File: config.mk
export PLATFORM = asap7
export DESIGN_NAME = cla_add_sequencer_flat
export DESIGN_NICKNAME = d
export VERILOG_FILES = /design/src/rtl/cla_add_sequencer_if.sv /design/src/rtl/cla_add_sequencer.sv /design/src/flat_wrapper.sv
export SDC_FILE = /design/constraint.sdc
export NUM_CORES = 1
export LEC_CHECK = 0
export ABC_AREA = 1
export BUFFER_PORTS_ARGS = -buffer_cell BUFx2_ASAP7_75t_R
export CAP_MARGIN = 10
export CORE_MARGIN = 1
export CORE_UTILIZATION = 44
export CORNER = BC
export CTS_BUF_LIST = BUFx4_ASAP7_75t_R BUFx8_ASAP7_75t_R
export DETAILED_ROUTE_END_ITERATION = 10
export MAX_ROUTING_LAYER = M5
export PLACE_DENSITY = 0.68
export SETUP_SLACK_MARGIN = 40.0
export SYNTH_ARGS = -nofsm -noshare
export SYNTH_HDL_FRONTEND = slang
export SYNTH_SLANG_ARGS = --single-unit
File: constraint.sdc
# times in ps, capacitances in fF
create_clock -name clk -period 342 [get_ports clk]
set_clock_uncertainty 5 [all_clocks]
set_input_delay 17.1 -clock clk [delete_from_list [all_inputs] [get_ports clk]]
set_output_delay 17.1 -clock clk [all_outputs]
set_load 2 [all_outputs]
File: src/rtl/cla_add_sequencer_if.sv
// Operand/result handshake bundle between two requesters, the CLA sequencer and its consumer.
interface cla_add_sequencer_if #(
    parameter int unsigned WIDTH = 32
);
    logic             req0_valid;
    logic             req0_ready;
    logic [WIDTH-1:0] req0_a;
    logic [WIDTH-1:0] req0_b;
    logic             req0_cin;

    logic             req1_valid;
    logic             req1_ready;
    logic [WIDTH-1:0] req1_a;
    logic [WIDTH-1:0] req1_b;
    logic             req1_cin;

    logic             res_valid;
    logic             res_ready;
    logic [WIDTH-1:0] res_sum;
    logic             res_cout;
    logic             res_ovf;
    logic             res_id;

    logic             busy;

    // Producer/consumer side
    modport master (
        output req0_valid, req0_a, req0_b, req0_cin,
        output req1_valid, req1_a, req1_b, req1_cin,
        output res_ready,
        input  req0_ready, req1_ready,
        input  res_valid, res_sum, res_cout, res_ovf, res_id, busy
    );

    // Sequencer side
    modport slave (
        input  req0_valid, req0_a, req0_b, req0_cin,
        input  req1_valid, req1_a, req1_b, req1_cin,
        input  res_ready,
        output req0_ready, req1_ready,
        output res_valid, res_sum, res_cout, res_ovf, res_id, busy
    );
endinterface

File: src/rtl/cla_add_sequencer.sv
// Byte-serial WIDTH-bit adder: two round-robin requesters share one 8-bit carry-lookahead slice.
module cla_add_sequencer #(
    parameter int unsigned WIDTH = 32
) (
    input  logic                  clk,
    input  logic                  rst_n,
    cla_add_sequencer_if.slave    bus
);
    localparam int unsigned NBYTES = WIDTH / 8;
    localparam int unsigned IDX_W  = (NBYTES > 1) ? $clog2(NBYTES) : 1;
    localparam logic [IDX_W-1:0] LAST_IDX = IDX_W'(NBYTES - 1);

    typedef enum logic [1:0] {
        S_IDLE = 2'd0,
        S_ADD  = 2'd1,
        S_DONE = 2'd2
    } state_e;

    state_e           state_q, state_d;
    logic [WIDTH-1:0] a_q, a_d;
    logic [WIDTH-1:0] b_q, b_d;
    logic [WIDTH-1:0] sum_q, sum_d;
    logic [IDX_W-1:0] idx_q, idx_d;
    logic             carry_q, carry_d;
    logic             cout_q, cout_d;
    logic             ovf_q, ovf_d;
    logic             id_q, id_d;
    logic             ptr_q, ptr_d;

    logic             gnt0_c, gnt1_c;
    logic [7:0]       a_byte_c, b_byte_c;
    logic [8:0]       slice_c;

    // 8-bit carry-lookahead slice: every carry is a flat sum of generate/propagate products
    function automatic logic [8:0] cla8(input logic [7:0] a, input logic [7:0] b, input logic ci);
        logic [7:0] g;
        logic [7:0] p;
        logic [8:0] c;
        logic       pp;
        g    = a & b;
        p    = a ^ b;
        c    = '0;
        c[0] = ci;
        for (int i = 0; i < 8; i++) begin
            c[i+1] = g[i];
            pp     = p[i];
            for (int j = i - 1; j >= 0; j--) begin
                c[i+1] = c[i+1] | (pp & g[j]);
                pp     = pp & p[j];
            end
            c[i+1] = c[i+1] | (pp & ci);
        end
        return {c[8], p ^ c[7:0]};
    endfunction

    // Next-state, arbitration and byte-slice datapath
    always_comb begin
        state_d  = state_q;
        a_d      = a_q;
        b_d      = b_q;
        sum_d    = sum_q;
        idx_d    = idx_q;
        carry_d  = carry_q;
        cout_d   = cout_q;
        ovf_d    = ovf_q;
        id_d     = id_q;
        ptr_d    = ptr_q;
        gnt0_c   = 1'b0;
        gnt1_c   = 1'b0;
        a_byte_c = '0;
        b_byte_c = '0;
        slice_c  = '0;

        case (state_q)
            S_IDLE: begin
                if (!ptr_q) begin
                    gnt0_c = bus.req0_valid;
                    gnt1_c = !bus.req0_valid && bus.req1_valid;
                end else begin
                    gnt1_c = bus.req1_valid;
                    gnt0_c = !bus.req1_valid && bus.req0_valid;
                end
                if (gnt0_c) begin
                    a_d     = bus.req0_a;
                    b_d     = bus.req0_b;
                    carry_d = bus.req0_cin;
                    id_d    = 1'b0;
                    ptr_d   = 1'b1;
                end else if (gnt1_c) begin
                    a_d     = bus.req1_a;
                    b_d     = bus.req1_b;
                    carry_d = bus.req1_cin;
                    id_d    = 1'b1;
                    ptr_d   = 1'b0;
                end
                if (gnt0_c || gnt1_c) begin
                    idx_d   = '0;
                    state_d = S_ADD;
                end
            end

            S_ADD: begin
                for (int k = 0; k < NBYTES; k++) begin
                    if (idx_q == IDX_W'(k)) begin
                        a_byte_c = a_q[8*k +: 8];
                        b_byte_c = b_q[8*k +: 8];
                    end
                end
                slice_c = cla8(a_byte_c, b_byte_c, carry_q);
                for (int k = 0; k < NBYTES; k++) begin
                    if (idx_q == IDX_W'(k)) begin
                        sum_d[8*k +: 8] = slice_c[7:0];
                    end
                end
                carry_d = slice_c[8];
                idx_d   = idx_q + IDX_W'(1);
                if (idx_q == LAST_IDX) begin
                    // slice_c[7] is sum bit WIDTH-1 on the last byte
                    cout_d  = slice_c[8];
                    ovf_d   = (a_q[WIDTH-1] == b_q[WIDTH-1]) && (slice_c[7] != a_q[WIDTH-1]);
                    state_d = S_DONE;
                end
            end

            S_DONE: begin
                if (bus.res_ready) begin
                    state_d = S_IDLE;
                end
            end

            default: begin
                state_d = S_IDLE;
            end
        endcase
    end

    // State and datapath registers with synchronous active-low reset
    always_ff @(posedge clk) begin
        if (!rst_n) begin
            state_q <= S_IDLE;
            a_q     <= '0;
            b_q     <= '0;
            sum_q   <= '0;
            idx_q   <= '0;
            carry_q <= 1'b0;
            cout_q  <= 1'b0;
            ovf_q   <= 1'b0;
            id_q    <= 1'b0;
            ptr_q   <= 1'b0;
        end else begin
            state_q <= state_d;
            a_q     <= a_d;
            b_q     <= b_d;
            sum_q   <= sum_d;
            idx_q   <= idx_d;
            carry_q <= carry_d;
            cout_q  <= cout_d;
            ovf_q   <= ovf_d;
            id_q    <= id_d;
            ptr_q   <= ptr_d;
        end
    end

    // Readys follow the IDLE grant; result flags decode the state register
    assign bus.req0_ready = gnt0_c;
    assign bus.req1_ready = gnt1_c;
    assign bus.res_valid  = (state_q == S_DONE);
    assign bus.busy       = (state_q != S_IDLE);
    assign bus.res_sum    = sum_q;
    assign bus.res_cout   = cout_q;
    assign bus.res_ovf    = ovf_q;
    assign bus.res_id     = id_q;

endmodule

File: src/flat_wrapper.sv
// flat-port wrapper written by rule: the top's interface ports become plain ports
module cla_add_sequencer_flat 
#(
    parameter int unsigned WIDTH = 32
)
  (clk, rst_n, bus_req0_valid, bus_req0_a, bus_req0_b, bus_req0_cin, bus_req1_valid, bus_req1_a, bus_req1_b, bus_req1_cin, bus_res_ready, bus_req0_ready, bus_req1_ready, bus_res_valid, bus_res_sum, bus_res_cout, bus_res_ovf, bus_res_id, bus_busy);
  cla_add_sequencer_if #(.WIDTH(WIDTH)) bus_i ();
  input  logic clk;
  input  logic rst_n;
  input wire logic [$bits(bus_i.req0_valid)-1:0] bus_req0_valid;
  input wire logic [$bits(bus_i.req0_a)-1:0] bus_req0_a;
  input wire logic [$bits(bus_i.req0_b)-1:0] bus_req0_b;
  input wire logic [$bits(bus_i.req0_cin)-1:0] bus_req0_cin;
  input wire logic [$bits(bus_i.req1_valid)-1:0] bus_req1_valid;
  input wire logic [$bits(bus_i.req1_a)-1:0] bus_req1_a;
  input wire logic [$bits(bus_i.req1_b)-1:0] bus_req1_b;
  input wire logic [$bits(bus_i.req1_cin)-1:0] bus_req1_cin;
  input wire logic [$bits(bus_i.res_ready)-1:0] bus_res_ready;
  output wire logic [$bits(bus_i.req0_ready)-1:0] bus_req0_ready;
  output wire logic [$bits(bus_i.req1_ready)-1:0] bus_req1_ready;
  output wire logic [$bits(bus_i.res_valid)-1:0] bus_res_valid;
  output wire logic [$bits(bus_i.res_sum)-1:0] bus_res_sum;
  output wire logic [$bits(bus_i.res_cout)-1:0] bus_res_cout;
  output wire logic [$bits(bus_i.res_ovf)-1:0] bus_res_ovf;
  output wire logic [$bits(bus_i.res_id)-1:0] bus_res_id;
  output wire logic [$bits(bus_i.busy)-1:0] bus_busy;
  assign bus_i.req0_valid = bus_req0_valid;
  assign bus_i.req0_a = bus_req0_a;
  assign bus_i.req0_b = bus_req0_b;
  assign bus_i.req0_cin = bus_req0_cin;
  assign bus_i.req1_valid = bus_req1_valid;
  assign bus_i.req1_a = bus_req1_a;
  assign bus_i.req1_b = bus_req1_b;
  assign bus_i.req1_cin = bus_req1_cin;
  assign bus_i.res_ready = bus_res_ready;
  assign bus_req0_ready = bus_i.req0_ready;
  assign bus_req1_ready = bus_i.req1_ready;
  assign bus_res_valid = bus_i.res_valid;
  assign bus_res_sum = bus_i.res_sum;
  assign bus_res_cout = bus_i.res_cout;
  assign bus_res_ovf = bus_i.res_ovf;
  assign bus_res_id = bus_i.res_id;
  assign bus_busy = bus_i.busy;
  cla_add_sequencer #(.WIDTH(WIDTH)) u_core (.clk(clk), .rst_n(rst_n), .bus(bus_i));
endmodule
File: asap7_excerpts/config.mk
# Excerpt of asap7/config.mk
# A value set with ?= is a default, which the design's own settings replace.
export DONT_USE_CELLS          = *x1p*_ASAP7* *xp*_ASAP7*
export DONT_USE_CELLS          += SDF* ICG*
export MIN_ROUTING_LAYER       ?= M2
export MIN_CLK_ROUTING_LAYER   ?= M4
export MAX_ROUTING_LAYER       ?= M7
File: asap7_excerpts/tech.lef
# Excerpt of asap7/lef/asap7_tech_1x_201209.lef
LAYER M2
  TYPE ROUTING ;
  DIRECTION HORIZONTAL ;
  WIDTH 0.018 ;
  PITCH 0.045 0.036 ;
END M2
LAYER M3
  TYPE ROUTING ;
  DIRECTION VERTICAL ;
  PITCH 0.036 ;
  WIDTH 0.018 ;
END M3
LAYER M4
  TYPE ROUTING ;
  DIRECTION HORIZONTAL ;
  PITCH 0.048 ;
  WIDTH 0.024 ;
END M4
LAYER M5
  TYPE ROUTING ;
  DIRECTION VERTICAL ;
  PITCH 0.048 ;
  WIDTH 0.024 ;
END M5
LAYER M6
  TYPE ROUTING ;
  DIRECTION HORIZONTAL ;
  PITCH 0.064 ;
  WIDTH 0.032 ;
END M6
LAYER M7
  TYPE ROUTING ;
  DIRECTION VERTICAL ;
  PITCH 0.064 ;
  WIDTH 0.032 ;
  TYPE ROUTING ;
  DIRECTION VERTICAL ;
END M7
# Excerpt of asap7/lef/asap7sc7p5t_28_R_1x_220121a.lef
SITE asap7sc7p5t
  CLASS CORE ;
  SIZE 0.054 BY 0.270 ;
END asap7sc7p5t
File: asap7_excerpts/setRC.tcl
# Excerpt of asap7/setRC.tcl
# kohm/um and fF/um, for estimates until the routed wires are extracted.
set_layer_rc -layer M2 -resistance 4.62311E-02 -capacitance 1.84542E-01
set_layer_rc -layer M3 -resistance 3.63251E-02 -capacitance 1.53955E-01
set_layer_rc -layer M4 -resistance 2.03083E-02 -capacitance 1.89434E-01
set_layer_rc -layer M5 -resistance 1.93005E-02 -capacitance 1.71593E-01
set_layer_rc -layer M6 -resistance 1.18619E-02 -capacitance 1.76146E-01
set_layer_rc -layer M7 -resistance 1.25311E-02 -capacitance 1.47030E-01
set_wire_rc -signal -resistance 3.23151E-02 -capacitance 1.73323E-01
set_wire_rc -clock -resistance 5.13971E-02 -capacitance 1.44549E-01
File: asap7_excerpts/cells.lib
/* An excerpt, not the whole library; the values are those that the flow read. It holds, for a
   selection of cell families, the type with the most total area after synthesis (run 1). It also
   covers part of the worst setup path after synthesis (run 1). Delay tables are given for some arcs
   of that path. Of an arc's conditions, only those that set its delay on the path are kept. Units
   and nominal conditions, the same in each file, are given once. Everything else is left out. */
/* asap7/lib/NLDM/asap7sc7p5t_AO_RVT_FF_nldm_211120.lib.gz */
library (asap7sc7p5t_AO_RVT_FF_nldm_211120) {
  delay_model : table_lookup;
  capacitive_load_unit (1,ff);
  leakage_power_unit : "1pW";
  time_unit : "1ps";
  voltage_unit : "1V";
  nom_temperature : 0;
  nom_voltage : 0.77;
  operating_conditions (PVT_0P77V_0C) {
    process : 1;
    temperature : 0;
    voltage : 0.77;
  }
  lu_table_template (delay_template_7x7_x1) {
    variable_1 : input_net_transition;
    variable_2 : total_output_net_capacitance;
  }
  cell (AO21x1_ASAP7_75t_R) {
    area : 0.08748;
    leakage_power () {
      value : 82.0151;
    }
    pin (Y) {
      direction : output;
      function : "(A1 * A2) + (B)";
      timing () {
        related_pin : "B";
        timing_sense : positive_unate;
        timing_type : combinational;
        when : "(!A1 * A2)";
        cell_rise (delay_template_7x7_x1) {
          index_1 ("5, 10, 20, 40, 80, 160, 320");
          index_2 ("0.72, 1.44, 2.88, 5.76, 11.52, 23.04, 46.08");
          values ( \
            "10.343, 12.4777, 16.3956, 24.0208, 39.1377, 69.298, 129.574", \
            "11.8318, 13.9384, 17.8686, 25.4949, 40.6422, 70.8095, 131.094", \
            "13.9533, 16.1035, 20.0729, 27.7224, 42.8609, 73.0289, 133.312", \
            "16.7949, 18.9545, 22.9151, 30.5959, 45.7958, 75.9679, 136.258", \
            "20.3276, 22.5761, 26.5879, 34.2678, 49.4493, 79.7124, 140.036", \
            "24.4726, 26.9243, 31.0385, 38.7229, 53.9251, 84.197, 144.622", \
            "28.6874, 31.5124, 35.9731, 43.7917, 58.9716, 89.3005, 149.705" \
          );
        }
      }
    }
    pin (A1) {
      direction : input;
      capacitance : 0.620008;
      rise_capacitance : 0.620008;
      fall_capacitance : 0.611597;
    }
    pin (A2) {
      direction : input;
      capacitance : 0.634173;
      rise_capacitance : 0.634173;
      fall_capacitance : 0.634001;
    }
    pin (B) {
      direction : input;
      capacitance : 0.634463;
      rise_capacitance : 0.626818;
      fall_capacitance : 0.634463;
    }
  }
}
/* asap7/lib/NLDM/asap7sc7p5t_INVBUF_RVT_FF_nldm_220122.lib.gz */
library (asap7sc7p5t_INVBUF_RVT_FF_nldm_211120) {
  cell (INVx1_ASAP7_75t_R) {
    area : 0.04374;
    leakage_power () {
      value : 32.6162;
    }
    pin (Y) {
      direction : output;
      function : "!A";
    }
    pin (A) {
      direction : input;
      capacitance : 0.683716;
      rise_capacitance : 0.683678;
      fall_capacitance : 0.683716;
    }
  }
}
/* asap7/lib/NLDM/asap7sc7p5t_OA_RVT_FF_nldm_211120.lib.gz */
library (asap7sc7p5t_OA_RVT_FF_nldm_211120) {
  lu_table_template (delay_template_7x7_x1) {
    variable_1 : input_net_transition;
    variable_2 : total_output_net_capacitance;
  }
  cell (OA211x2_ASAP7_75t_R) {
    area : 0.11664;
    pin (Y) {
      direction : output;
      function : "(A1 * B * C) + (A2 * B * C)";
      timing () {
        related_pin : "B";
        timing_sense : positive_unate;
        timing_type : combinational;
        when : "(A1 * A2 * C)";
        cell_fall (delay_template_7x7_x1) {
          index_1 ("5, 10, 20, 40, 80, 160, 320");
          index_2 ("1.44, 2.88, 5.76, 11.52, 23.04, 46.08, 92.16");
          values ( \
            "25.5709, 28.4498, 33.0229, 40.6906, 54.6497, 81.6411, 135.344", \
            "27.1545, 30.0301, 34.6137, 42.2793, 56.2518, 83.2508, 136.919", \
            "30.2822, 33.1619, 37.7473, 45.4664, 59.4371, 86.4662, 140.152", \
            "37.2423, 40.0897, 44.6696, 52.339, 66.1468, 93.1346, 146.809", \
            "48.6831, 51.7503, 56.5542, 64.3494, 78.3568, 105.297, 158.872", \
            "65.2794, 68.6959, 73.9071, 82.1731, 96.3258, 123.216, 176.919", \
            "90.0987, 93.9446, 99.7867, 108.586, 123.282, 150.49, 204.032" \
          );
        }
      }
    }
    pin (A1) {
      direction : input;
      capacitance : 0.541166;
      rise_capacitance : 0.536639;
      fall_capacitance : 0.541166;
    }
    pin (A2) {
      direction : input;
      capacitance : 0.570419;
      rise_capacitance : 0.570067;
      fall_capacitance : 0.570419;
    }
    pin (B) {
      direction : input;
      capacitance : 0.437017;
      rise_capacitance : 0.437017;
      fall_capacitance : 0.430291;
    }
    pin (C) {
      direction : input;
      capacitance : 0.447261;
      rise_capacitance : 0.447261;
      fall_capacitance : 0.439142;
    }
  }
}
/* asap7/lib/NLDM/asap7sc7p5t_SIMPLE_RVT_FF_nldm_211120.lib.gz */
library (asap7sc7p5t_SIMPLE_RVT_FF_nldm_250407) {
  cell (AND2x2_ASAP7_75t_R) {
    area : 0.08748;
    cell_leakage_power : 91.3895;
    leakage_power () {
      value : 91.3895;
    }
    pin (Y) {
      direction : output;
      function : "(A * B)";
    }
    pin (A) {
      direction : input;
      capacitance : 0.565527;
      rise_capacitance : 0.565527;
      fall_capacitance : 0.554236;
    }
    pin (B) {
      direction : input;
      capacitance : 0.577011;
      rise_capacitance : 0.576139;
      fall_capacitance : 0.577011;
    }
  }
  cell (NOR2x1_ASAP7_75t_R) {
    area : 0.08748;
    cell_leakage_power : 45.8729;
    leakage_power () {
      value : 45.8729;
    }
    pin (Y) {
      direction : output;
      function : "(!A * !B)";
    }
    pin (A) {
      direction : input;
      capacitance : 1.08944;
      rise_capacitance : 1.05275;
      fall_capacitance : 1.08944;
    }
    pin (B) {
      direction : input;
      capacitance : 1.10419;
      rise_capacitance : 1.10419;
      fall_capacitance : 1.10223;
    }
  }
}
/* asap7/lib/NLDM/asap7sc7p5t_SEQ_RVT_FF_nldm_220123.lib */
library (asap7sc7p5t_SEQ_RVT_FF_nldm_220123) {
  cell (DFFHQNx1_ASAP7_75t_R) {
    area : 0.2916;
    leakage_power () {
      value : 150.698;
    }
    pin (QN) {
      direction : output;
      function : "IQN";
    }
    pin (CLK) {
      direction : input;
      capacitance : 0.52201;
      rise_capacitance : 0.517449;
      fall_capacitance : 0.52201;
    }
    pin (D) {
      direction : input;
      capacitance : 0.62135;
      rise_capacitance : 0.62135;
      fall_capacitance : 0.619256;
    }
    ff (IQN,IQNN) {
      clocked_on : "CLK";
      next_state : "!D";
    }
  }
}
## Cells and area after synthesis (run 1), for the excerpt's cell types

Instances and area:

| library cell | number | area (sq um) |
|---|---|---|
| DFFHQNx1 | 105 | 30.618 |
| AND2x2 | 68 | 5.949 |
| AO21x1 | 63 | 5.511 |
| NOR2x1 | 63 | 5.511 |
| INVx1 | 105 | 4.593 |
| OA211x2 | 17 | 1.983 |
| other types (29) | 283 | 33.097 |
| total | 704 | 87.261 |

## Worst setup path after synthesis (run 1), arc by arc

Ideal clock, no wire load.

- Path kind: register to register
- Clock arrival at the launching flip-flop: 0.0 ps

Arc by arc:

| library cell | arc | edges | input transition (ps) | fanout | output load (fF) | arc delay (ps) | arrival at the output (ps) |
|---|---|---|---|---|---|---|---|
| DFFHQNx1 | CLK->QN | rise->fall | 0.0 | 4 | 7.22 | 52.6 | 52.6 |
| NOR2x2 | B->Y | fall->rise | 44.9 | 10 | 8.54 | 26.5 | 79.1 |
| BUFx3 | A->Y | rise->rise | 36.1 | 10 | 6.99 | 24.5 | 103.6 |
| AO21x1 | B->Y | rise->rise | 17.7 | 1 | 0.68 | 13.4 | 117.0 |
| INVx1 | A->Y | rise->fall | 8.0 | 1 | 1.09 | 6.4 | 123.4 |
| AOI21x1 | A2->Y | fall->rise | 7.7 | 3 | 4.45 | 17.8 | 141.1 |
| AND2x2 | B->Y | rise->rise | 30.8 | 2 | 2.07 | 21.7 | 162.8 |
| INVx1 | A->Y | rise->fall | 10.8 | 2 | 1.52 | 8.3 | 171.1 |
| OA211x2 | B->Y | fall->fall | 10.2 | 1 | 0.63 | 25.6 | 196.7 |
| AO21x1 | B->Y | fall->fall | 9.2 | 1 | 1.65 | 18.7 | 215.4 |
| FAx1 | CI->SN | fall->rise | 11.7 | 4 | 2.25 | 45.8 | 261.2 |
| OA21x2 | A1->Y | rise->rise | 51.1 | 1 | 0.62 | 24.3 | 285.5 |

- Data arrival time: 285.5 ps
- Required time: 321.8 ps
- Path slack: 36.3 ps

==> results of run 1 <==
## cell usage after synthesis, types with 3 or more instances
library cell  count
DFFHQNx1        105
INVx1           105
AND2x2           68
AO21x1           63
NOR2x1           63
OA21x2           43
OAI21x1          34
AOI21x1          33
BUFx2            33
AO221x1          32
AO22x1           25
NAND2x1          23
OA211x2          17
OAI22x1          11
XOR2x2            6
NAND2x2           5
NOR2x2            5
AND3x1            3
FAx1              3
NAND3x1           3
XNOR2x2           3
## cell type report
type                    instances  area, um2  share of cell area, %
inverters                     109       4.90                   4.03
multi-input cells             451       48.9                   40.2
well taps                     102       2.97                   2.45
repair buffers                426       32.1                   26.4
flip-flops and latches        105       30.6                   25.2
clock inverters                 7       1.11                  0.912
clock buffers                   9      0.919                  0.756
## metrics by stage
stage	total power, W	utilization [%]	std cells	hold WS (ps)	worst slack [ps]
after floorplan	0.000858	-	704	28.7	41.6
after global placement	0.000928	52.0	951	38.3	17.8
after detailed placement	0.000932	52.0	951	38.9	9.94
after CTS	0.00126	61.0	1172	-5.92	40.3
after global routing	0.00132	62.9	1209	2.85	37.7
final	0.00128	62.9	1209	3.49	47.5
## worst register-to-register path: stages, from the launching register on
cell and delay (ps):
DFFHQNx2 56, BUFx6f 20, BUFx3 19, NOR2x2 11
AOI21x1 10, AOI21x1 18, XOR2x2 34, NOR2x2 12
NAND2x2 16, INVx3 9, NAND2x2 11, AND4x1 25
XOR2x2 26, OAI21x1 11
## worst max-delay path by stage
stage	cells past startpoint	end	from	slack, ps
after floorplan	11	u_core.bus.res_sum[12]	u_core.idx_q[0]	42
after global placement	11	u_core.bus.res_sum[12]	u_core.idx_q[1]	18
after detailed placement	11	u_core.bus.res_sum[28]	u_core.idx_q[1]	10
after CTS	14	u_core.bus.res_sum[31]	u_core.idx_q[1]	40
after global routing	12	u_core.bus.res_sum[30]	u_core.idx_q[1]	38
final	13	u_core.bus.res_sum[30]	u_core.idx_q[1]	47
## timing repair
item,4_1_cts,5_1_grt
hold endpoints to repair,66,7
hold buffers,196,7
pin swaps,3,20
setup buffers,8,29
cloned,1,1
setup endpoints to repair,17,17
resized for setup,2,15
## flip-flops by register name (all words and copies together) (netlist names)
signal / count
u_core.ptr_q: 1
u_core.bus.res_cout: 1
u_core.bus.res_sum: 32
u_core.idx_q: 2
u_core.carry_q: 1
u_core.state_q: 2
u_core.a_q: 32
u_core.b_q: 32
u_core.bus.res_ovf: 1
u_core.bus.res_id: 1
## cells by family (layout without fill, tap and decap cells)
kind of cell | Yosys count | count (layout) | share of synthesized area [%]
flops | 105 | 105 | 35.1
fa+ha+maj | 3 | 3 | 0.702
xor+xnor | 10 | 10 | 1.85
compound gates | 261 | 261 | 34.0
buf+inv | 149 | 551 | 9.42
simple gates | 176 | 177 | 19.0
## power by group
group	internal, W	leakage, nW	switching [W]
Sequential	0.000512	17.1	0.0000297
Clock	0.0000814	1.28	0.000179
Combinational	0.000253	58.2	0.000226
## metal layers
layer	global-route usage (%)	vias up	part of all wire, %
M7	-	-	0
M6	-	0	0
M5	4.49	0	5.8
M4	2.41	138	7.8
M3	22.6	473	50
M2	23.3	4079	36
M1	-	3144	-
==> summary.txt, run 1 <==
Run status
  • Outcome: complete, no violations

STA
  • RSZ-0062 raised after global routing: no
  • Worst slew pin tran: 171 ps
  • Max_slew headroom: 46.6%
  • Hold Vio Cnt, Final: 0
  • Tmin final: 295 ps
  • Achievable clock frequency: 3.40 GHz
  • Final slew viol count: 0
  • Final TNS setup: 0 ps
  • Setup-failing EPs final: 0
  • Final Cycle Share: 86.1%

Worst setup path
  • Crit path max-delay cell type: DFFHQNx2
  • Nature of the critical path startpoint: flop
  • CP arrival: 330 ps
  • Critical path class: reg2reg
  • CP top delay family: simple AND/OR/NAND/NOR gates
  • CP Capture Type: flop
  • CP Buf/Inv Count: 3
  • R2R Path End: u_core.bus.res_sum[30]
  • Largest stage delay, worst path: 56 ps
  • Crit path cell chain: BUFx6f > BUFx3 > NOR2x2 > AOI21x1 > AOI21x1 > XOR2x2 > NOR2x2 > NAND2x2 > INVx3 > NAND2x2 > AND4x1 > XOR2x2 > OAI21x1
  • Reg2reg start: u_core.idx_q[1]
  • Setup slack, reg-to-reg: 47 ps
  • Crit Path Max Fanout: 5
  • Worst endpoint required time: 377 ps
  • R2R cell count: 13

Floorplan
  • # IOs: 174
  • Core Area: 193 um2
  • Die W: 16.1 um
  • Starting Density: 45.1%
  • Row cnt: 51
  • Die height: 16.1 um
  • Die area: 259 um2

Detailed routing
  • Routed wire per std cell: 1.94 um
  • Via Count: 7834
  • First DRT Iteration DRCs: 249
  • DRT Pass-1 Iters: 4
  • Detailed Route WL: 2350 um
  • Via-to-Cell Ratio: 6.48
  • Drc violations: 0
  • Final ANT Viol Nets: 0
  • M4 wire len: 182 um
  • M2 wire length: 853 um
  • M3 routed WL: 1180 um

Worst hold path
  • Hold Crit Start: rst_n
  • HP Class: in2reg
  • Hold Crit Endpoint: u_core.bus.res_sum[16]
  • Hold path cells: 3

Logic synthesis
  • Async SR Flop Fraction: 0%
  • Most used flip-flop cell after synthesis: DFFHQNx1
  • Synth top area share: 35.1%
  • Post-synthesis sequential area ratio: 35.1%
  • Synthesized cell area: 87.3 um2
  • Library cells used by synthesis: 35
  • Number of synthesized register bits: 105
  • Syn Nets: 842
  • Area leader, netlist: DFFHQNx1
  • Largest cells by area after synthesis: DFFHQNx1, AND2x2, AO21x1, NOR2x1, AO221x1
  • Gate Count Post-Synth: 704
  • Synthesized area per cell: 0.124 um2
  • Synth Warn #: 1

Place
  • Placed Area: 101 um2
  • GPL Wtd Cong: 0.665
  • Port Buffers: 173
  • Detailed placement HPWL: 1690 um

Layout
  • Most frequent cells in the layout: BUFx2, INVx1, DFFHQNx1, AND2x2, AO21x1
  • Layout Nets: 1240
  • Design area: 122 um2
  • Share of cells above drive strength 1: 54.7%
  • Fillcell total: 959
  • Commonest non-fill, non-tap cell in the layout: BUFx2
  • Ant diodes: 0
  • Area grow syn2layout: 39.3%

Global route
  • Largest net degree at the start of global routing: 70
  • Number of global-route vias before repair: 7735
  • Gr ovfl total: 0
  • First-pass GRT wire length: 3660 um
  • Total Routing Usage GR: 14.2%

Clocking
  • CTS tree: built
  • Worst-skew pair later-pin latency: 52 ps
  • Clock buffer depth: 2
  • CTS Sinks: 105
  • Num CTS Buffers: 9
  • Clk slew on worst S/H paths: 25 ps
  • Root Buffer: BUFx4
  • CTS H-tree lvls: 3

Power
  • Worst IR Drop VDD: 3280 uV
  • P_leak: 76.6 nW
  • Pwr/cell area: 10500 nW/um2

Flow run
  • Max Cap Viol: 0
(Power assumes the default switching activity.)
==> run 2, diff against run 1 <==
--- a/config.mk
+++ b/config.mk
@@ -9,13 +9,14 @@
 export BUFFER_PORTS_ARGS = -buffer_cell BUFx2_ASAP7_75t_R
 export CAP_MARGIN = 10
 export CORE_MARGIN = 1
-export CORE_UTILIZATION = 44
+export CORE_UTILIZATION = 56
 export CORNER = BC
 export CTS_BUF_LIST = BUFx4_ASAP7_75t_R BUFx8_ASAP7_75t_R
 export DETAILED_ROUTE_END_ITERATION = 10
 export MAX_ROUTING_LAYER = M5
-export PLACE_DENSITY = 0.68
+export PLACE_DENSITY = 0.83
 export SETUP_SLACK_MARGIN = 40.0
 export SYNTH_ARGS = -nofsm -noshare
 export SYNTH_HDL_FRONTEND = slang
 export SYNTH_SLANG_ARGS = --single-unit
+export TNS_END_PERCENT = 10
==> run 2 against run 1 <==
  * Power decreased by 3.2%
  * Utilization increased by 14 points
  * Sequential share of layout area increased by 1.3 points
  * Design area decreased by 4.8%
  * Die area decreased by 19%
  * First-iteration DRC count decreased by 14%
  * Clock power decreased by 5%
  * Critical path depth unchanged
  * Worst setup slack got worse by 8.4 ps
  * Hold slack got worse by 2.0 ps
==> summary.txt, run 2 (same netlist as run 1, synthesis figures left out) <==
Run status
  • Outcome: complete, no violations

Clocking
  • CTS tree: built
  • Worst-skew pair later-pin latency: 51 ps
  • Clock buffer depth: 2
  • Clk slew on worst S/H paths: 23 ps
  • CTS H-tree lvls: 3
  • Num CTS Buffers: 9
  • CTS Sinks: 105
  • Root Buffer: BUFx4

Power
  • Worst IR Drop VDD: 3240 uV
  • P_leak: 71.1 nW
  • Pwr/cell area: 10700 nW/um2

Worst setup path
  • CP Capture Point: u_core.bus.res_sum[28]
  • Crit path launch: u_core.idx_q[1]
  • CP Capture Type: flop
  • Reg2reg start: u_core.idx_q[1]
  • Worst path depth: 13
  • Crit Path Max Fanout: 8
  • CP arrival: 341 ps
  • Setup slack, reg-to-reg: 39 ps
  • Critical path class: reg2reg
  • R2R Path End: u_core.bus.res_sum[28]
  • Nature of the critical path startpoint: flop
  • Crit path cell chain: BUFx4f > INVx2 > NAND2x2 > BUFx6f > OAI22x1 > OAI21x1 > NOR2x1 > INVx1 > OA211x2 > AO21x1 > FAx1 > BUFx3 > AO22x1
  • R2R cell count: 13
  • CP Buf/Inv Count: 5
  • Worst endpoint required time: 380 ps
  • CP top delay family: compound AO/OA/AOI/OAI gates
  • Largest stage delay, worst path: 54 ps
  • Crit path max-delay cell type: DFFHQNx2

STA
  • Final TNS setup: 0 ps
  • Max_slew headroom: 46.8%
  • Setup-failing EPs final: 0
  • Final Cycle Share: 88.6%
  • Tmin final: 303 ps
  • Worst slew pin tran: 170 ps
  • Achievable clock frequency: 3.30 GHz
  • Final slew viol count: 0
  • RSZ-0062 raised after global routing: yes
  • Min setup slack post-route: 39.0 ps
  • Hold Vio Cnt, Final: 0

Place
  • GPL Wtd Cong: 0.635
  • Placed cells: 935
  • Worst slack at placement: 10.4 ps
  • Detailed placement HPWL: 1590 um
  • Port Buffers: 173

Floorplan
  • Row cnt: 45
  • Starting Density: 57.8%
  • Die area: 210 um2
  • # IOs: 174
  • Core Area: 151 um2
  • Die height: 14.5 um
  • Die W: 14.5 um

Detailed routing
  • Via Count: 7947
  • Drc violations: 0
  • DRT Pass-1 Iters: 4
  • Final ANT Viol Nets: 0
  • Via-to-Cell Ratio: 6.98
  • Detailed Route WL: 2350 um
  • First DRT Iteration DRCs: 213
  • Routed wire per std cell: 2.06 um

Global route
  • Gr ovfl total: 0
  • Largest net degree at the start of global routing: 68
  • Number of global-route vias before repair: 7630
  • First-pass GRT wire length: 3640 um
  • Total Routing Usage GR: 17.5%

Layout
  • Flip-flop and latch area: 30.6 um2
  • Fillcell total: 677
  • Layout Nets: 1181
  • Commonest non-fill, non-tap cell in the layout: BUFx2
  • Final core utilization: 76.6%
  • Area grow syn2layout: 32.5%
  • Area of the multi-input gates: 48.5 um2
  • Share of cells above drive strength 1: 51.8%
  • Ant diodes: 0
  • Most frequent cells in the layout: BUFx2, INVx1, DFFHQNx1, AND2x2
  • Post-route insts no fill: 1138

Worst hold path
  • HP Class: in2reg
  • Hold path cells: 4
  • Hold Crit Start: bus_req0_b[28]

Flow run
  • Max Cap Viol: 0
-- run 2: changes by cell type in the layout (fill, tap and decap cells not counted), sizes merged --
cell     before  now
BUF         435  378
CKINVDC       2    1
NOR2         69   68
-- run 2: routing by layer --
| layer | up-vias | GRT usage (%) | wire (um) |
|---|---|---|---|
| M1 | 3025 | - | - |
| M2 | 4133 | 27.6 | 758 |
| M3 | 650 | 29.2 | 1210 |
| M4 | 139 | 2.87 | 232 |
| M5 | 0 | 5.62 | 139 |
| M6 | 0 | - | 0 |
| M7 | - | - | 0 |
-- run 2: repair_timing --
item	CTS	global route
setup buffers	2	8
gates resized for setup	1	1
endpoints found under the setup margin	17	32
hold endpoints to repair	66	4
pin swaps	0	7
hold buffers	173	4
-- run 2: worst min path at each step --
stage | end | slack (ps)
6_report | u_core.b_q[28] | 1
5_1_grt | u_core.b_q[28] | 0.1
4_1_cts | u_core.b_q[17] | 0.04
3_5_place_dp | u_core.bus.res_sum[26] | 39
3_3_place_gp | u_core.bus.res_sum[24] | 38
2_1_floorplan | u_core.b_q[10] | 29
-- run 2: through the flow --
| stage | hold slack, ps | power [W] | area (um2) |
|---|---|---|---|
| 2_1_floorplan | 28.7 | 0.000858 | 87.3 |
| 3_3_place_gp | 38.2 | 0.000923 | 99.9 |
| 3_5_place_dp | 38.7 | 0.000927 | 99.9 |
| 4_1_cts | 0.0363 | 0.00122 | 115 |
| 5_1_grt | 0.122 | 0.00127 | 116 |
| 6_report | 1.47 | 0.00124 | 116 |
-- run 2: layout make-up --
type                    instances  area share, %
multi-input cells             450           41.9
inverters                     109           4.20
repair buffers                368           23.6
clock inverters                 6          0.630
well taps                      90           2.27
clock buffers                  10          0.882
flip-flops and latches        105           26.5
-- run 2: report_power, final --
part           leakage [nW]  switching, W  total, W  internal [W]
combinational          52.8      0.000220  0.000452      0.000232
sequential             17.1     0.0000292  0.000541      0.000512
clock                  1.14      0.000165  0.000247     0.0000819
total                  71.1      0.000415   0.00124      0.000826
-- run 2: worst reg2reg max path, delay by kind of cell, from the launching register on --
| family | cells | stage delay [ps] |
|---|---|---|
| flip-flops | 1 | 54 |
| buffers and inverters | 5 | 90 |
| adder cells (fa/ha/maj) | 1 | 29 |
| AND/OR/NAND/NOR | 2 | 28 |
| AO/OA/AOI/OAI | 5 | 91 |
==> run 3, diff against run 2 <==
--- a/config.mk
+++ b/config.mk
@@ -8,13 +8,13 @@
 export ABC_AREA = 1
 export BUFFER_PORTS_ARGS = -buffer_cell BUFx2_ASAP7_75t_R
 export CAP_MARGIN = 10
-export CORE_MARGIN = 1
+export CORE_MARGIN = 0.75
 export CORE_UTILIZATION = 56
 export CORNER = BC
 export CTS_BUF_LIST = BUFx4_ASAP7_75t_R BUFx8_ASAP7_75t_R
 export DETAILED_ROUTE_END_ITERATION = 10
 export MAX_ROUTING_LAYER = M5
-export PLACE_DENSITY = 0.83
+export PLACE_DENSITY = 0.87
 export SETUP_SLACK_MARGIN = 40.0
 export SYNTH_ARGS = -nofsm -noshare
 export SYNTH_HDL_FRONTEND = slang
==> constraint.sdc (replaced) <==
# times in ps, capacitances in fF
create_clock -name clk -period 345 [get_ports clk]
set_clock_uncertainty 5 [all_clocks]
set_input_delay 17.25 -clock clk [delete_from_list [all_inputs] [get_ports clk]]
set_output_delay 17.25 -clock clk [all_outputs]
set_load 2 [all_outputs]
==> run 3 against run 2 <==
  * Non-clock buffer count is 3 higher
  * Via count is 1.9% lower
  * Maximum frequency is 2.8% lower
  * First-iteration DRC count is 14% lower
  * Die area is 6.8% lower
  * Routed wire length is 0.85% lower
  * Hold slack worse by 0.44 ps
  * Sequential power is 0.7% lower
  * Sequential share of layout area is 0.15 points lower
  * Clock power is 8.1% higher
  * Critical endpoint is now u_core.b_q[20]
==> summary.txt, run 3 (same netlist as run 1, synthesis figures left out) <==
Clocking
  • Worst-skew pair later-pin latency: 52 ps
  • CTS tree: built
  • Root Buffer: BUFx4
  • Clk slew on worst S/H paths: 23 ps
  • CTS Sinks: 105
  • Num CTS Buffers: 9
  • CTS H-tree lvls: 3
  • Clock buffer depth: 2

Worst setup path
  • Critical path class: reg2reg
  • Crit path max-delay cell type: INVx1
  • CP top delay family: buffers and inverters
  • Crit Path Max Fanout: 33
  • CP Buf/Inv Count: 2
  • Largest stage delay, worst path: 93 ps
  • Crit path cell chain: NAND2x1 > NOR2x1 > INVx1 > AO22x1 > AO21x1 > BUFx2 > AND2x2
  • Nature of the critical path startpoint: flop
  • CP Capture Type: flop
  • Worst endpoint required time: 382 ps
  • CP arrival: 349 ps

STA
  • Worst slew pin tran: 182 ps
  • Hold Vio Cnt, Final: 0
  • Tmin final: 312 ps
  • Setup-failing EPs final: 0
  • Achievable clock frequency: 3.21 GHz
  • Final slew viol count: 0
  • RSZ-0062 raised after global routing: yes
  • Min Hold Slack: 1.04 ps
  • Final Cycle Share: 90.3%
  • Max_slew headroom: 43.0%
  • Final TNS setup: 0 ps

Detailed routing
  • Routed wire per std cell: 2.04 um
  • Drc violations: 0
  • Via Count: 7796
  • Detailed Route WL: 2330 um
  • Via-to-Cell Ratio: 6.83
  • DRT Pass-1 Iters: 4
  • Final ANT Viol Nets: 0
  • First DRT Iteration DRCs: 184

Layout
  • Share of cells above drive strength 1: 51.8%
  • Commonest non-fill, non-tap cell in the layout: BUFx2
  • Layout Nets: 1184
  • Fillcell total: 665
  • Most frequent cells in the layout: BUFx2, INVx1, DFFHQNx1, AND2x2
  • Ant diodes: 0
  • Area grow syn2layout: 33.2%

Power
  • Worst IR Drop VDD: 3420 uV
  • Pwr/cell area: 10800 nW/um2
  • Combinational power share: 35.8%
  • P_leak: 71.9 nW
  • Clock power frac: 21.3%
  • Sequential share of power: 42.9%
  • Overall power: 0.00125 W
  • Int Pwr: 0.000846 W
  • Sw frac: 32.4%
  • Net Switching: 0.000406 W

Place
  • Detailed placement HPWL: 1510 um
  • GPL Wtd Cong: 0.665
  • Port Buffers: 173

Global route
  • Total Routing Usage GR: 18.6%
  • Gr ovfl total: 0
  • Largest net degree at the start of global routing: 88
  • Number of global-route vias before repair: 7457
  • First-pass GRT wire length: 3530 um

Run status
  • Outcome: complete, no violations

Floorplan
  • Die area: 195 um2
  • Starting Density: 56.3%
  • Die height: 14.0 um
  • # IOs: 174
  • Die W: 14.0 um
  • Row cnt: 46
  • Core Area: 155 um2

Worst hold path
  • HP Class: in2reg

Flow run
  • Max Cap Viol: 0
==> run 3: cell types whose count changed in the layout (fill, tap and decap cells not counted), sizes merged <==
cell	change
BUF	+5
INV	-3
==> run 3: repair_timing <==
item                                   CTS  global route
endpoints found under the hold margin   66             3
hold buffers                           171             3
setup buffers                            1            14
setup endpoints to repair               18            39
gates resized for setup                  0             4
pin swaps                                0             5
==> run 3: metal layers <==
metal | GRT usage, % | share of wire [%] | vias to the layer above | routed length, um
M5 | 5.69 | 5.9 | 0 | 137
M7 | - | 0 | - | 0
M6 | - | 0 | 0 | 0
M1 | - | - | 3031 | -
M4 | 4.06 | 10 | 144 | 237
M2 | 28.9 | 33 | 4009 | 761
M3 | 30.7 | 51 | 612 | 1190
==> run 3: worst paths after layout <==
check / startpoint / endpoint / slack [ps] / cells past startpoint
worst max-delay path: u_core.state_q[0] / u_core.b_q[20] / 33 / 7
worst min-delay path: bus_req0_a[16] / u_core.a_q[16] / 1 / 4
worst max register to register: u_core.state_q[0] / u_core.b_q[20] / 33 / 7
worst min register to register: u_core.bus.res_sum[24] / u_core.bus.res_sum[24] / 38 / 2
==> run 3: worst reg2reg max path: cells and delay by family, from the launching register on <==
kind	cells	stage delay, ps
AO/OA/AOI/OAI	2	58
buffers and inverters	2	109
flip-flops	1	51
AND/OR/NAND/NOR	3	82
==> run 3: through the flow <==
step	utilization (%)	instances	area (um2)	setup WS [ps]
global route	75.0	1142	116	24.2
CTS	73.9	1125	114	23.9
finish	75.0	1142	116	33.4
detailed placement	64.5	938	100	20.8
global placement	64.5	938	100	25.7
floorplan	-	704	87.3	42.3
==> run 3: layout make-up <==
type	instances	area, um2	share of cell area [%]
multi-input cells	450	48.5	41.8
flip-flops and latches	105	30.6	26.4
repair buffers	371	27.6	23.7
inverters	109	4.87	4.19
well taps	92	2.68	2.31
clock buffers	12	1.44	1.24
clock inverters	3	0.481	0.414
==> run 3: power groups by stage <==
stage                     Combinational [W]  Sequential, W  Clock [W]
after CTS                          0.000429       0.000536   0.000264
after global routing               0.000463       0.000539   0.000278
after global placement             0.000362       0.000554          0
after floorplan                    0.000300       0.000550          0
final                              0.000448       0.000537   0.000267
after detailed placement           0.000365       0.000554          0
